## config.mk

```make
export PLATFORM = ihp-sg13g2
export DESIGN_NAME = ball_mover
export DESIGN_NICKNAME = d
export VERILOG_FILES = /design/src/rtl/billiard_pkg.sv /design/src/rtl/axis_integrator.sv /design/src/rtl/ball_mover.sv
export SDC_FILE = /design/constraint.sdc
export NUM_CORES = 1
export LEC_CHECK = 0
export BUFFER_PORTS_ARGS = -buffer_cell sg13g2_buf_2
export CAP_MARGIN = 20
export CORE_AREA = 25 25 235 238
export DETAILED_ROUTE_END_ITERATION = 8
export DIE_AREA = 0 0 260 263
export GPL_ROUTABILITY_DRIVEN = 0
export PLACE_DENSITY_LB_ADDON = 0.25
export SLEW_MARGIN = 20
export SYNTH_ARGS = -nofsm -noshare
export SYNTH_HDL_FRONTEND = slang
export SYNTH_HIERARCHICAL = 1
export SYNTH_SLANG_ARGS = --single-unit
```

## constraint.sdc

```tcl
create_clock -name clk -period 2.92 [get_ports clk]
set_clock_uncertainty 0.2 [all_clocks]
set_input_delay 0.438 -clock clk [delete_from_list [all_inputs] [get_ports clk]]
set_output_delay 0.438 -clock clk [all_outputs]
set_load 0.05 [all_outputs]
```

## src/rtl/billiard_pkg.sv

```systemverilog
// Shared types and constants for the billiard ball kinematics blocks.
// Positions are 17-bit unsigned fixed point: 11 integer pixel bits and
// POS_FRAC fraction bits. Velocities are 11-bit signed, in 1/64 pixel
// per frame, so one velocity LSB equals one position LSB.
package billiard_pkg;

    localparam int POS_FRAC  = 6;
    localparam int BALL_SIZE = 32;

    typedef logic signed [10:0] vel_t;
    typedef logic [16:0]        pos_t;

    typedef enum logic [1:0] {
        ST_IDLE,
        ST_MOVE,
        ST_WALL,
        ST_FRICT
    } state_e;

    // Two's complement negation that maps the most negative value to the
    // most positive one instead of wrapping back onto itself.
    function automatic vel_t neg_sat(input vel_t v);
        if (v == vel_t'({1'b1, 10'b0})) begin
            return vel_t'(11'sd1023);
        end
        return vel_t'(-v);
    endfunction

endpackage

```

## src/rtl/axis_integrator.sv

```systemverilog
// One axis of the ball kinematics: holds the sub-pixel position and the
// velocity for that axis and applies the per-frame update steps when the
// controller strobes them.
//   clk, reset     : clock, synchronous active-high reset
//   move_i         : integrate velocity into position (negative clamps to 0)
//   wall_i         : clamp to [MIN, MAX] and reflect velocity if out of range
//   frict_i        : apply one friction decay step to the velocity
//   load_i         : overwrite velocity with load_vel_i (wins over the others)
//   pos_o          : integer pixel position
//   vel_o          : current velocity
//   refl_o         : current position is outside [MIN, MAX]
module axis_integrator
    import billiard_pkg::*;
#(
    parameter logic [10:0] INIT           = 11'd100,
    parameter logic [10:0] MIN            = 11'd32,
    parameter logic [10:0] MAX            = 11'd575,
    parameter int          FRICTION_SHIFT = 5
) (
    input  logic        clk,
    input  logic        reset,
    input  logic        move_i,
    input  logic        wall_i,
    input  logic        frict_i,
    input  logic        load_i,
    input  vel_t        load_vel_i,
    output logic [10:0] pos_o,
    output vel_t        vel_o,
    output logic        refl_o
);

    pos_t        pos_q;
    vel_t        vel_q;
    logic [17:0] sum;
    pos_t        move_pos;
    pos_t        wall_pos;
    logic [10:0] int_pos;
    logic        below;
    logic        above;
    logic [10:0] mag;
    logic [10:0] dec;
    logic [10:0] new_mag;
    vel_t        frict_vel;

    always_comb begin
        // 18-bit sum so an underflow past zero shows up in the top bit.
        sum      = {1'b0, pos_q} + {{7{vel_q[10]}}, vel_q};
        move_pos = sum[17] ? '0 : sum[16:0];

        int_pos  = pos_q[16:POS_FRAC];
        below    = int_pos < MIN;
        above    = int_pos > MAX;
        refl_o   = below | above;
        wall_pos = pos_q;
        if (below) begin
            wall_pos = {MIN, {POS_FRAC{1'b0}}};
        end else if (above) begin
            wall_pos = {MAX, {POS_FRAC{1'b0}}};
        end

        // Magnitude fits 11 unsigned bits even for -1024.
        mag = vel_q[10] ? unsigned'(vel_t'(-vel_q)) : unsigned'(vel_q);
        dec = mag >> FRICTION_SHIFT;
        if (dec == '0) begin
            dec = 11'd1;
        end
        new_mag   = (mag > dec) ? (mag - dec) : '0;
        frict_vel = vel_q[10] ? vel_t'(-new_mag) : vel_t'(new_mag);
    end

    always_ff @(posedge clk) begin
        if (reset) begin
            pos_q <= {INIT, {POS_FRAC{1'b0}}};
            vel_q <= '0;
        end else begin
            if (move_i) begin
                pos_q <= move_pos;
            end else if (wall_i) begin
                pos_q <= wall_pos;
            end

            if (load_i) begin
                vel_q <= load_vel_i;
            end else if (wall_i && refl_o) begin
                vel_q <= neg_sat(vel_q);
            end else if (frict_i) begin
                vel_q <= frict_vel;
            end
        end
    end

    assign pos_o = pos_q[16:POS_FRAC];
    assign vel_o = vel_q;

endmodule

```

## src/rtl/ball_mover.sv

```systemverilog
// Per-ball kinematics engine. Once per frame it integrates velocity into
// position, reflects off the cushions and applies friction; velocity
// overrides from the cue strike and the collision block are accepted at
// any time and deferred while a frame update is in flight.
//   clk, reset                  : clock, synchronous active-high reset
//   startOfFrame                : one pulse per video frame
//   collisionOccurred           : load ballVelXIn/ballVelYIn
//   hitStrike                   : load hitVelX/hitVelY (wins over collision)
//   ballTopLeftPosX/Y           : integer pixel position
//   ballVelX/Y                  : current velocity, 1/64 pixel per frame
//   moving                      : either velocity component nonzero
//   wallHit                     : one-cycle pulse after a reflection
//
// Each state's work is committed on the clock edge that enters it, so the
// outputs seen while in a state already carry that state's result.
//   state    | meaning
//   ST_IDLE  | waiting for startOfFrame; overrides load velocity directly
//   ST_MOVE  | position holds pos + v (negative clamped to 0)
//   ST_WALL  | position clamped to cushions, velocity reflected
//   ST_FRICT | friction applied on period boundary; wallHit pulses here
module ball_mover
    import billiard_pkg::*;
#(
    parameter logic [10:0] INIT_X          = 11'd100,
    parameter logic [10:0] INIT_Y          = 11'd100,
    parameter logic [10:0] X_MIN           = 11'd32,
    parameter logic [10:0] X_MAX           = 11'd575,
    parameter logic [10:0] Y_MIN           = 11'd32,
    parameter logic [10:0] Y_MAX           = 11'd415,
    parameter int          FRICTION_SHIFT  = 5,
    parameter int          FRICTION_PERIOD = 2
) (
    input  logic        clk,
    input  logic        reset,
    input  logic        startOfFrame,
    input  logic        collisionOccurred,
    input  vel_t        ballVelXIn,
    input  vel_t        ballVelYIn,
    input  logic        hitStrike,
    input  vel_t        hitVelX,
    input  vel_t        hitVelY,
    output logic [10:0] ballTopLeftPosX,
    output logic [10:0] ballTopLeftPosY,
    output vel_t        ballVelX,
    output vel_t        ballVelY,
    output logic        moving,
    output logic        wallHit
);

    state_e     state_q;
    logic [3:0] frame_cnt_q;
    logic       pend_valid_q;
    vel_t       pend_x_q;
    vel_t       pend_y_q;
    logic       wall_seen_q;
    logic       wall_hit_q;

    logic       ovr_req;
    vel_t       ovr_x;
    vel_t       ovr_y;
    logic       do_move;
    logic       do_wall;
    logic       do_frict;
    logic       do_load;
    vel_t       load_x;
    vel_t       load_y;
    logic       refl_x;
    logic       refl_y;

    always_comb begin
        ovr_req  = hitStrike | collisionOccurred;
        ovr_x    = hitStrike ? hitVelX : ballVelXIn;
        ovr_y    = hitStrike ? hitVelY : ballVelYIn;

        do_move  = (state_q == ST_IDLE) && startOfFrame;
        do_wall  = (state_q == ST_MOVE);
        do_frict = (state_q == ST_WALL) && (frame_cnt_q == 4'(FRICTION_PERIOD - 1));

        // On the FRICT->IDLE edge a request arriving in that same cycle is
        // newer than anything pending, so it goes straight in.
        do_load  = ((state_q == ST_IDLE) && ovr_req) ||
                   ((state_q == ST_FRICT) && (ovr_req || pend_valid_q));
        load_x   = ovr_req ? ovr_x : pend_x_q;
        load_y   = ovr_req ? ovr_y : pend_y_q;
    end

    always_ff @(posedge clk) begin
        if (reset) begin
            state_q      <= ST_IDLE;
            frame_cnt_q  <= '0;
            pend_valid_q <= 1'b0;
            pend_x_q     <= '0;
            pend_y_q     <= '0;
            wall_seen_q  <= 1'b0;
            wall_hit_q   <= 1'b0;
        end else begin
            wall_hit_q <= 1'b0;
            case (state_q)
                ST_IDLE: begin
                    if (startOfFrame) begin
                        state_q <= ST_MOVE;
                    end
                end
                ST_MOVE: begin
                    state_q     <= ST_WALL;
                    wall_seen_q <= refl_x | refl_y;
                end
                ST_WALL: begin
                    state_q    <= ST_FRICT;
                    wall_hit_q <= wall_seen_q;
                    if (frame_cnt_q == 4'(FRICTION_PERIOD - 1)) begin
                        frame_cnt_q <= '0;
                    end else begin
                        frame_cnt_q <= frame_cnt_q + 4'd1;
                    end
                end
                ST_FRICT: begin
                    state_q      <= ST_IDLE;
                    pend_valid_q <= 1'b0;
                end
                default: begin
                    state_q <= ST_IDLE;
                end
            endcase

            if (ovr_req && ((state_q == ST_MOVE) || (state_q == ST_WALL))) begin
                pend_valid_q <= 1'b1;
                pend_x_q     <= ovr_x;
                pend_y_q     <= ovr_y;
            end
        end
    end

    axis_integrator #(
        .INIT           (INIT_X),
        .MIN            (X_MIN),
        .MAX            (X_MAX),
        .FRICTION_SHIFT (FRICTION_SHIFT)
    ) u_axis_x (
        .clk        (clk),
        .reset      (reset),
        .move_i     (do_move),
        .wall_i     (do_wall),
        .frict_i    (do_frict),
        .load_i     (do_load),
        .load_vel_i (load_x),
        .pos_o      (ballTopLeftPosX),
        .vel_o      (ballVelX),
        .refl_o     (refl_x)
    );

    axis_integrator #(
        .INIT           (INIT_Y),
        .MIN            (Y_MIN),
        .MAX            (Y_MAX),
        .FRICTION_SHIFT (FRICTION_SHIFT)
    ) u_axis_y (
        .clk        (clk),
        .reset      (reset),
        .move_i     (do_move),
        .wall_i     (do_wall),
        .frict_i    (do_frict),
        .load_i     (do_load),
        .load_vel_i (load_y),
        .pos_o      (ballTopLeftPosY),
        .vel_o      (ballVelY),
        .refl_o     (refl_y)
    );

    assign moving  = (ballVelX != '0) || (ballVelY != '0);
    assign wallHit = wall_hit_q;

endmodule
```

==> impl_metrics.csv, run 1 <==
group,metric,value,unit
setup_path,crit_type,"register to register",
setup_path,reg2reg_depth,12,
cts,clock-sinks,87,
run,cap_viol_max_count,0,
pwr,power_density,357.5,mW/mm^2
setup_path,cp_data_arrival_time,2.72,ns
setup_path,cp.required,2.90,ns
floorplanning,start_util,0.3992,
cts,cts_hold_buf,0,
floorplanning,rows,55,
synthesis,yosys.area.top_type_share,0.2454,
sta,fmax,0.3655,GHz
synthesis,synth_compound_area_frac,0.2292,
grt,grt_max_degree,17,
setup_path,worstSetupStartpointType,"register",
detailed_routing,drc_errors,0,
synthesis,ys_ff_latch,87,
synthesis,synth.distinct_cells,37,
sta,fin_ws,0.1837,ns
sta,hold_ws,0.08910,ns
hold_path,min-delay-start,"pend_x_q[9]$_SDFFE_PP0P_",
sta,drv_fanout,1,
setup_path,crit_buf_inv,2,
finish,drive_above_1_share,0.1030,
outcome,status,"complete, but fails checks",
sta,hold_violations,0,
detailed_routing,drtAntennaViolNets,0,
synthesis,synthMuxAreaShare,0.01149,
detailed_routing,drt-initial-drc-count,675,
finish,final_cell_mix,"buf_1 (152), o21ai_1 (144), nand2_1 (131), a21oi_1 (121), nor2_1 (120)",
setup_path,path_cells,"buf_1 > inv_1 > a21oi_2 > a221oi_1 > and2_1 > or3_1 > a21o_2 > a221oi_1 > or3_1 > o21ai_1 > xor2_1 > a21oi_1",
synthesis,yosys-top-cells-area,"dfrbpq_1 (25%), o21ai_1 (7.5%), a21oi_1 (6.3%)",
finish,layout.cells.non_filler,1612,
grt,grt_pass1_vias,9936,
pwr,clockPowerShare,0.179,
pwr,p_int,4.011,mW
setup_path,worstReg2RegStart,"u_axis_y/vel_o[4]$_SDFFE_PP0P_",
place,io_buffers,94,
finish,final_common_cell,"buf_1",
setup_path,critPathMaxStageDelay,0.26,ns
sta,fin_crit_sh,0.9371,
detailed_routing,avgRoutedWirePerCell,27.16,microns
cts,clock_latency,0.30,ns
synthesis,synth_top_area_cell,"dfrbpq_1",
pwr,combinationalPowerShare,0.530,
detailed_routing,routed_via_density,6.505,
floorplanning,pin_count,95,
grt,grt_first_pass_wirelength,67.42,mm
floorplanning,core_area,0.04351,sq mm
synthesis,yosysWarningCount,5,
pwr,total_power,6.880,mW
floorplanning,dieArea,0.06838,sq mm
finish,syn_to_final_growth,10.79,%
finish,fin_nets,1654,
hold_path,min_delay_worst_endpoint,"pend_x_q[9]$_SDFFE_PP0P_",
synthesis,syn_area,0.01737,sq mm
pwr,ir_drop,7064,uV
synthesis,synth_comb_area_leader,"simple AND/OR/NAND/NOR gates",
cts,cts_tree,"built",
setup_path,crit_fanout,8,
sta,worstMarginPinSlew,0.6145,ns
place,place_ws,0.2397,ns
pwr,switching_share,0.4168,
grt,grt_usage,0.08289,
hold_path,min_path_type,"register to register",
synthesis,synth_seq_area_share,0.2454,
sta,setup-tns-final,0,ns
floorplanning,nWellTaps,0,
floorplanning,die_y,263,microns
grt,antenna_found_initial,0,
cts,clk_pin_slew,0.03,ns
pwr,leakage,1577,nW
cts,cts_buffers,17,
sta,period_minus_slack,2.736,ns
cts,clk_path_buf_depth,2,
cts,h-tree-depth,4,
place,hpwlAfterDp,35.40,mm
place,dpl_cell_area,0.01842,sq mm
pwr,p_sw,2.868,mW
finish,fin_util,0.4423,
setup_path,crit_path_top_delay_cell,"a221oi_1",
setup_path,end_kind,"register",
synthesis,yosys.area_share.simple,0.3519,
sta,max_slew_margin,0.7549,
cts,cts_resized,0,
sta,rsz0062_at_grt,"false",
grt,gr-total-overflow,0,
finish,design_area,0.01925,sq mm
synthesis,syn_inst,1400,
cts,cts_root_buf,"buf_8",
synthesis,syn_area_per_cell,12.41,sq um
setup_path,r2r_end,"u_axis_y/vel_o[7]$_SDFFE_PP0P_",
finish,antenna_cells,0,
sta,slew_violations,0,
setup_path,cp_num_cells,12,
outcome,violations,"max-fanout violations",
sta,setup_viol,0,
detailed_routing,routed_wl,43.79,mm
detailed_routing,dr.pass1.iters,4,
pwr,p_seq_frac,0.291,
synthesis,synth_xor_area_frac,0.05766,
detailed_routing,vias,10490,
setup_path,ff2ff_setup_slack,0.18,ns
place,dp_cells,1582,
floorplanning,dieWidth,260,microns
hold_path,whs_path_depth,2,
setup_path,cp_top_family,"compound AO/OA/AOI/OAI gates",
[power by group through the flow]
stage / Combinational, mW / Clock, mW / Sequential (mW)
global route: 3.96 / 1.31 / 2.02
finish: 3.65 / 1.23 / 2.00
global placement: 3.56 / 0 / 2.01
floorplan: 2.78 / 0 / 2.05
CTS: 3.58 / 1.26 / 2.00
detailed placement: 3.56 / 0 / 2.01
[synthesized netlist by cell type]
| cell type | n |
|---|---|
| or4_1 | 7 |
| nand2_2 | 2 |
| nor3_1 | 44 |
| o21ai_1 | 144 |
| a21oi_2 | 11 |
| and4_1 | 28 |
| a21o_2 | 1 |
| tiehi | 3 |
| a22oi_1 | 33 |
| and3_1 | 11 |
| nor2_1 | 120 |
| or3_1 | 20 |
| nor2_2 | 4 |
| dfrbpq_1 | 87 |
| a21o_1 | 40 |
| xor2_1 | 15 |
| a221oi_1 | 37 |
| and2_1 | 39 |
| nor2b_1 | 50 |
| mux2_1 | 11 |
| nand4_1 | 20 |
| nand3_1 | 42 |
| buf_2 | 33 |
| or2_1 | 20 |
| inv_1 | 47 |
| nor4_1 | 24 |
| xnor2_1 | 54 |
| nand2b_1 | 42 |
| nand3b_1 | 11 |
| a21oi_1 | 121 |
| buf_8 | 15 |
| buf_4 | 10 |
| nand2_1 | 131 |
| nor4_2 | 6 |
| nor3_2 | 26 |
| buf_16 | 2 |
| buf_1 | 89 |
[layout make-up]
| type | instances | area, sq um |
|---|---|---|
| repair buffers | 251 | 2001 |
| fillers | 2819 | 24260 |
| clock inverters | 9 | 48.99 |
| tie cells | 87 | 631.4 |
| flip-flops and latches | 87 | 4262 |
| inverters | 47 | 255.8 |
| multi-input cells | 1114 | 11300 |
| clock buffers | 17 | 749.3 |
[worst max path at each step]
stage,slack (ns),start,endpoint
after detailed placement,0.24,u_axis_y/vel_o[4]$_SDFFE_PP0P_,u_axis_y/vel_o[7]$_SDFFE_PP0P_
after floorplan,0.51,u_axis_x/vel_o[2]$_SDFFE_PP0P_,u_axis_x/vel_o[7]$_SDFFE_PP0P_
after CTS,0.22,u_axis_y/vel_o[4]$_SDFFE_PP0P_,u_axis_y/vel_o[7]$_SDFFE_PP0P_
after global routing,0.03,u_axis_y/vel_o[4]$_SDFFE_PP0P_,u_axis_y/vel_o[7]$_SDFFE_PP0P_
final,0.18,u_axis_y/vel_o[4]$_SDFFE_PP0P_,u_axis_y/vel_o[7]$_SDFFE_PP0P_
after global placement,0.23,u_axis_y/vel_o[4]$_SDFFE_PP0P_,u_axis_y/vel_o[7]$_SDFFE_PP0P_
[state kept, by name, summed over array words and instances (netlist names)]
signal and count:
u_axis_x/vel_o 11, wallHit 1, pend_x_q 11, frame_cnt_q 4, u_axis_x/pos_q 17, u_axis_y/vel_o 11, state_q 2, pend_valid_q 1
wall_seen_q 1, u_axis_y/pos_q 17, pend_y_q 11
[cells by family (layout without fill, tap and decap cells)]
group,count (synthesis),count (layout)
other cells,3,87
mux,11,11
flops,87,87
xor+xnor,69,69
buf+inv,196,324
compound gates,387,387
simple gates,647,647
[repair_timing]
action / CTS / global route
endpoints found under the setup margin: 0 / 4
setup buffers: 0 / 4
endpoints found under the hold margin: 0 / 0
[worst register-to-register path: cells and delay by family (launching register included)]
family	cells	stage delay [ns]
AND/OR/NAND/NOR	3	0.68
flip-flops	1	0.22
AO/OA/AOI/OAI	6	0.91
buffers and inverters	2	0.43
XOR/XNOR	1	0.17
[layer usage]
layer   vias to the layer above  track usage  wire (microns)
Metal5                        -            0              22
Metal1                     5277            -               -
Metal4                        2     0.002586            2031
Metal2                     4868       0.2136           23030
Metal3                      339       0.1253           18700
Note: power is estimated with default switching activity, not from simulation.
==> inputs of run 2 (changes only) <==
ABC_AREA = 1   (was unset)
CORE_AREA = 25 25 214 217   (was 25 25 235 238)
DIE_AREA = 0 0 239 242   (was 0 0 260 263)
==> impl_metrics.csv, run 2 <==
group,metric,value,unit
sta,fin_ws,0.08514,ns
finish,syn_to_final_growth,20.26,%
pwr,switching_share,0.4062,
synthesis,synth_top_flop_cell,"dfrbpq_1",
grt,grt_usage,0.07313,
grt,grt_pass1_vias,7833,
detailed_routing,dr.pass1.iters,4,
setup_path,worstReg2RegStart,"u_axis_x/vel_o[0]$_SDFFE_PP0P_",
pwr,leakage,1235,nW
floorplanning,dieArea,0.05784,sq mm
synthesis,yosys-top-cells-area,"dfrbpq_1 (30%), nand2_1 (13%), a21oi_1 (8.5%)",
setup_path,critPathLaunch,"u_axis_x/vel_o[0]$_SDFFE_PP0P_",
synthesis,synth.distinct_cells,33,
synthesis,syn_area,0.01405,sq mm
synthesis,synth_top_area_cell,"dfrbpq_1",
sta,fmax,0.3528,GHz
synthesis,yosys-top-cells-count,"nand2_1 (244), a21oi_1 (131), nor2_1 (105), inv_1 (94), o21ai_1 (93)",
floorplanning,dieWidth,239,microns
synthesis,yosysWarningCount,5,
detailed_routing,routed_wl,32.94,mm
synthesis,synth_seq_area_share,0.3033,
hold_path,min-delay-start,"wall_seen_q$_SDFFE_PP0P_",
cts,h-tree-depth,4,
cts,clock-sinks,87,
pwr,p_sw,2.901,mW
synthesis,ys_ff_latch,87,
pwr,combinationalPowerShare,0.536,
detailed_routing,vias,8203,
detailed_routing,avgRoutedWirePerCell,22.35,microns
cts,cts_root_buf,"buf_8",
grt,grt_max_degree,17,
sta,fin_crit_sh,0.9708,
place,place_ws,-0.006421,ns
setup_path,cp.required,2.90,ns
sta,setup_viol,0,
outcome,violations,"max-fanout violations",
synthesis,syn_inst,1179,
setup_path,crit_path_top_delay_cell,"dfrbpq_2",
cts,clock_latency,0.30,ns
cts,cts_tree,"built",
pwr,ir_drop,11070,uV
pwr,power_density,422.6,mW/mm^2
place,dp_cells,1382,
cts,clk_pin_slew,0.03,ns
floorplanning,pin_count,95,
grt,antenna_found_initial,0,
cts,cts_hold_buf,0,
sta,max_slew_margin,0.7854,
detailed_routing,routed_via_density,5.565,
grt,grt_first_pass_wirelength,49.31,mm
grt,gr-total-overflow,0,
setup_path,cp_data_arrival_time,2.81,ns
finish,drive_above_1_share,0.1520,
detailed_routing,drt-initial-drc-count,456,
detailed_routing,drtAntennaViolNets,0,
finish,final_common_cell,"nand2_1",
outcome,status,"complete, but fails checks",
place,hpwlAfterDp,25.77,mm
pwr,total_power,7.142,mW
cts,clk_path_buf_depth,2,
setup_path,crit_fanout,8,
synthesis,syn_area_per_cell,11.92,sq um
setup_path,end_kind,"register",
floorplanning,core_area,0.03556,sq mm
floorplanning,start_util,0.3952,
setup_path,worstSetupStartpointType,"register",
cts,cts_buffers,17,
floorplanning,nWellTaps,0,
setup_path,crit_type,"register to register",
setup_path,path_cells,"nor2_2 > nand4_1 > buf_2 > nor3_2 > buf_1 > nand3_1 > nand2_2 > nand3_1 > nand2_2 > nor2_1 > nor2_2 > inv_1 > nor2_1 > nand4_1 > nand2_2 > nand2_2 > buf_1 > nand3_1 > nor2b_2 > buf_2 > nor2_2 > xnor2_1 > o21ai_1 > a21oi_1",
synthesis,yosys.area.top_type_share,0.3033,
place,io_buffers,94,
finish,antenna_cells,0,
finish,fin_util,0.4753,
hold_path,min_path_type,"register to register",
floorplanning,die_y,242,microns
finish,layout.cells.non_filler,1474,
finish,fin_nets,1516,
floorplanning,rows,50,
sta,slew_violations,0,
run,cap_viol_max_count,0,
finish,final_cell_mix,"nand2_1 (232), buf_1 (151), a21oi_1 (126), nor2_1 (102), buf_2 (102)",
setup_path,critPathMaxStageDelay,0.20,ns
pwr,p_int,4.240,mW
sta,drv_fanout,1,
synthesis,yosysMostFrequentCell,"nand2_1",
sta,hold_violations,0,
finish,reg.largest.list,"u_axis_x/pos_q: 17 flops, u_axis_y/pos_q: 17 flops",
sta,rsz0062_at_grt,"true",
setup_path,path_common_cell,"nand2_2",
sta,period_minus_slack,2.835,ns
sta,hold_ws,0.08534,ns
detailed_routing,drc_errors,0,
sta,worstMarginPinSlew,0.5380,ns
pwr,p_seq_frac,0.291,
pwr,clockPowerShare,0.173,
==> run 2: cell count changes after synthesis, moves of 30 or more <==
cell,before,now
nand2_1,131,244
o21ai_1,144,93
inv_1,47,94
buf_1,89,51
and2_1,39,4
a21o_1,40,9
nor3_1,44,13
nand2_2,2,32
==> run 2: cells by family after synthesis <==
family	count (synthesis)	share of synthesized area
and+or+nand+nor	588	0.3519
DFF	87	0.3033
xor gates and xnor gates	80	0.08262
other	3	0.001549
buffers and inverters	169	0.09011
AOI/OAI and AO/OA	252	0.1705
==> run 2: final timing paths <==
check,end,slack (ns),cells past startpoint
setup reg to reg,u_axis_x/vel_o[5]$_SDFFE_PP0P_,0.09,24
hold / removal,wallHit$_SDFF_PP0_,0.09,1
hold reg to reg,wallHit$_SDFF_PP0_,0.09,1
setup / recovery,u_axis_x/vel_o[5]$_SDFFE_PP0P_,0.09,24
==> run 2: layout make-up <==
class	instances	area [sq um]
clock buffers	17	749.3
clock inverters	9	48.99
fillers	2249	18660
inverters	100	564.3
multi-input cells	920	8589
flip-flops and latches	87	4273
tie cells	87	631.4
repair buffers	254	2045
==> run 2: repair_timing <==
action | in CTS | in global routing
resized for setup | 1 | 34
setup buffers | 1 | 65
pin swaps | 1 | 45
setup endpoints to repair | 2 | 48
==> run 2: power by group through the flow <==
stage                     sequential (mW)  combinational [mW]  clock (mW)
after floorplan                      2.20                2.60           0
after global placement               2.09                3.49           0
after detailed placement             2.09                3.51           0
after CTS                            2.08                3.54        1.26
after global routing                 2.11                4.21        1.31
final                                2.08                3.83        1.23
==> run 2: worst max-delay path, delay by kind of cell (launching register included) <==
kind	cells	cell delay, ns
AND/OR/NAND/NOR	16	1.52
flip-flops	1	0.20
buffers and inverters	5	0.49
XOR/XNOR	1	0.10
AO/OA/AOI/OAI	2	0.20
==> run 2: layer usage <==
layer,global-route usage,routed length [microns],vias up
Metal5,0,30,-
Metal4,0,1215,5
Metal3,0.1254,15410,208
Metal2,0.1718,16290,3636
Metal1,-,-,4354
==> run 2: per-stage QoR <==
step	setup TNS (ns)	instance area [sq um]
2_1_floorplan	0	14660
3_3_place_gp	0	15510
3_5_place_dp	-0.006421	15510
4_1_cts	0	16320
5_1_grt	-1.543	16900
6_report	0	16900
==> inputs of run 3 (changes only) <==
CAP_MARGIN = unset   (was 20)
CELL_PAD_IN_SITES_DETAIL_PLACEMENT = 1   (was unset)
CELL_PAD_IN_SITES_GLOBAL_PLACEMENT = 2   (was unset)
CORE_AREA = 25 25 220 223   (was 25 25 214 217)
DIE_AREA = 0 0 245 248   (was 0 0 239 242)
SYNTH_HIERARCHICAL = unset   (was 1)
==> impl_metrics.csv, run 3 <==
group,metric,value,unit
outcome,status,"complete, but fails checks",
outcome,violations,"max-fanout violations, negative setup slack",
sta,slew_violations,0,
cts,cts_tree,"built",
sta,hold_ws,0.07689,ns
detailed_routing,wl_metal2,19.53,mm
floorplanning,pin_count,95,
synthesis,syn_area_per_cell,11.75,sq um
floorplanning,dieWidth,245,microns
synthesis,synth.distinct_cells,34,
cts,clk_path_buf_depth,2,
cts,cts_buffers,17,
sta,fin_ws,-0.2520,ns
grt,grt_usage,0.07601,
detailed_routing,wl_metal4,624,microns
detailed_routing,metal3_wirelength,17.12,mm
finish,final_cell_mix,"buf_1 (243), nand2_1 (172), inv_1 (120), o21ai_1 (116), a21oi_1 (113)",
sta,max_slew_margin,0.8405,
cts,cts_hold_buf,0,
detailed_routing,routed_via_density,5.450,
floorplanning,dieArea,0.06076,sq mm
sta,setup_viol,11,
setup_path,crit_path_top_delay_cell,"dfrbpq_2",
setup_path,crit_fanout,5,
sta,fin_crit_sh,1.086,
finish,reg.largest.list,"u_axis_x.pos_q: 17 flops, u_axis_y.pos_q: 17 flops",
finish,antenna_cells,0,
finish,syn_to_final_growth,29.38,%
setup_path,crit_buf_inv,22,
place,hpwlAfterDp,28.51,mm
pwr,total_power,6.422,mW
setup_path,end_kind,"register",
grt,antenna_found_initial,0,
pwr,leakage,1170,nW
pwr,power_density,369.5,mW/mm^2
detailed_routing,avgRoutedWirePerCell,24.39,microns
setup_path,path_common_cell,"buf_1",
detailed_routing,routed_wl,37.27,mm
place,place_ws,-0.09969,ns
setup_path,cp.required,2.91,ns
floorplanning,nWellTaps,0,
sta,period_minus_slack,3.172,ns
synthesis,syn_area,0.01343,sq mm
finish,drive_above_1_share,0.1525,
synthesis,yosysWarningCount,1,
pwr,ir_drop,9475,uV
grt,gr-total-overflow,0,
setup_path,worstSetupStartpointType,"register",
cts,cts_root_buf,"buf_8",
synthesis,synth_seq_area_share,0.3173,
run,cap_viol_max_count,0,
finish,final_common_cell,"buf_1",
synthesis,syn_inst,1143,
cts,h-tree-depth,4,
grt,grt_pass1_vias,8406,
floorplanning,start_util,0.3585,
synthesis,yosys.area.top_type_share,0.3173,
detailed_routing,drtAntennaViolNets,0,
synthesis,synth_top_flop_cell,"dfrbpq_1",
grt,grt_first_pass_wirelength,54.66,mm
hold_path,min_path_type,"input port to register",
sta,hold_violations,0,
setup_path,cp_data_arrival_time,3.16,ns
finish,layout.cells.non_filler,1528,
setup_path,critPathMaxStageDelay,0.20,ns
synthesis,yosysMostFrequentCell,"nand2_1",
detailed_routing,dr.pass1.iters,4,
synthesis,yosys-top-cells-area,"dfrbpq_1 (32%), nand2_1 (11%), a21oi_1 (8.8%)",
setup_path,crit_type,"register to register",
floorplanning,rows,51,
detailed_routing,vias,8327,
detailed_routing,drt-initial-drc-count,439,
place,dp_cells,1385,
sta,drv_fanout,1,
setup_path,cp_top_family,"buffers and inverters",
floorplanning,die_y,248,microns
floorplanning,core_area,0.03748,sq mm
sta,rsz0062_at_grt,"true",
finish,fin_util,0.4638,
detailed_routing,drc_errors,0,
sta,worstMarginPinSlew,0.3999,ns
cts,clock_latency,0.31,ns
cts,clk_pin_slew,0.03,ns
cts,clock-sinks,87,
sta,fmax,0.3153,GHz
place,io_buffers,94,
synthesis,synth_top_area_cell,"dfrbpq_1",
finish,fin_nets,1564,
grt,grt_max_degree,17,
synthesis,ys_ff_latch,87,
synthesis,yosys-top-cells-count,"nand2_1 (208), a21oi_1 (130), o21ai_1 (116), inv_1 (111), nor2_1 (109)",
[run 3: cell types whose count changed in the layout (fill, tap and decap cells not counted), sizes merged, moves of 13 or more]
cell    previous run  this run
o21ai             93       116
nand2b            66        27
nand2            276       222
inv              109       122
buf              271       374
mux2               0        13
nor2b             40        23
[run 3: per-layer routing]
metal   part of all wire  global-route usage
Metal2              0.52              0.1787
Metal4             0.017                   0
Metal3              0.46              0.1302
Metal5                 0                   0
[run 3: kinds of logic after synthesis]
logic type / share of synthesized area
compound gates: 0.1965
flops: 0.3173
buf+inv: 0.09482
other cells: 0.0005403
simple gates: 0.3074
xor+xnor: 0.06591
mux: 0.01756
[run 3: worst paths after layout]
kind / start / to / slack (ns) / cells past startpoint
hold / removal: reset / u_axis_x.pos_q[14]$_SDFFE_PP0P_ / 0.08 / 2
setup reg to reg: u_axis_y.vel_o[0]$_SDFFE_PP0P_ / u_axis_y.vel_o[9]$_SDFFE_PP0P_ / -0.25 / 33
hold reg to reg: pend_x_q[6]$_SDFFE_PP0P_ / pend_x_q[6]$_SDFFE_PP0P_ / 0.09 / 2
setup / recovery: u_axis_y.vel_o[0]$_SDFFE_PP0P_ / u_axis_y.vel_o[9]$_SDFFE_PP0P_ / -0.25 / 33
[run 3: power breakdown]
part	switching, mW	internal, mW
Sequential	0.121	1.84
Combinational	1.93	1.25
Clock	0.426	0.853
[run 3: worst register-to-register path: cells and delay by family, from the launching register on]
family | cells | stage delay [ns]
buffers and inverters | 22 | 1.64
AND/OR/NAND/NOR | 8 | 0.72
flip-flops | 1 | 0.20
AO/OA/AOI/OAI | 2 | 0.16
XOR/XNOR | 1 | 0.15
[run 3: area by class of cell]
| class | count | area, sq um |
|---|---|---|
| fill | 2935 | 20100 |
| multi-input combinational | 858 | 8176 |
| sequential | 87 | 4271 |
| timing repair buffer | 351 | 2838 |
| clock buffer | 23 | 792.9 |
| tie | 87 | 631.4 |
| inverter | 113 | 622.3 |
| clock inverter | 9 | 48.99 |
[run 3: through the flow]
step | instance area [sq um] | TNS [ns]
6_report | 17380 | -1.191
3_5_place_dp | 15330 | -1.114
5_1_grt | 17380 | -7.760
2_1_floorplan | 14060 | 0
3_3_place_gp | 15330 | -0.2177
4_1_cts | 16370 | 0
[run 3: timing repair]
action                     CTS  global route
gates resized for setup     17            79
cloned                       0             0
pin swaps                   14            63
setup buffers               18           102
setup endpoints to repair   37            50
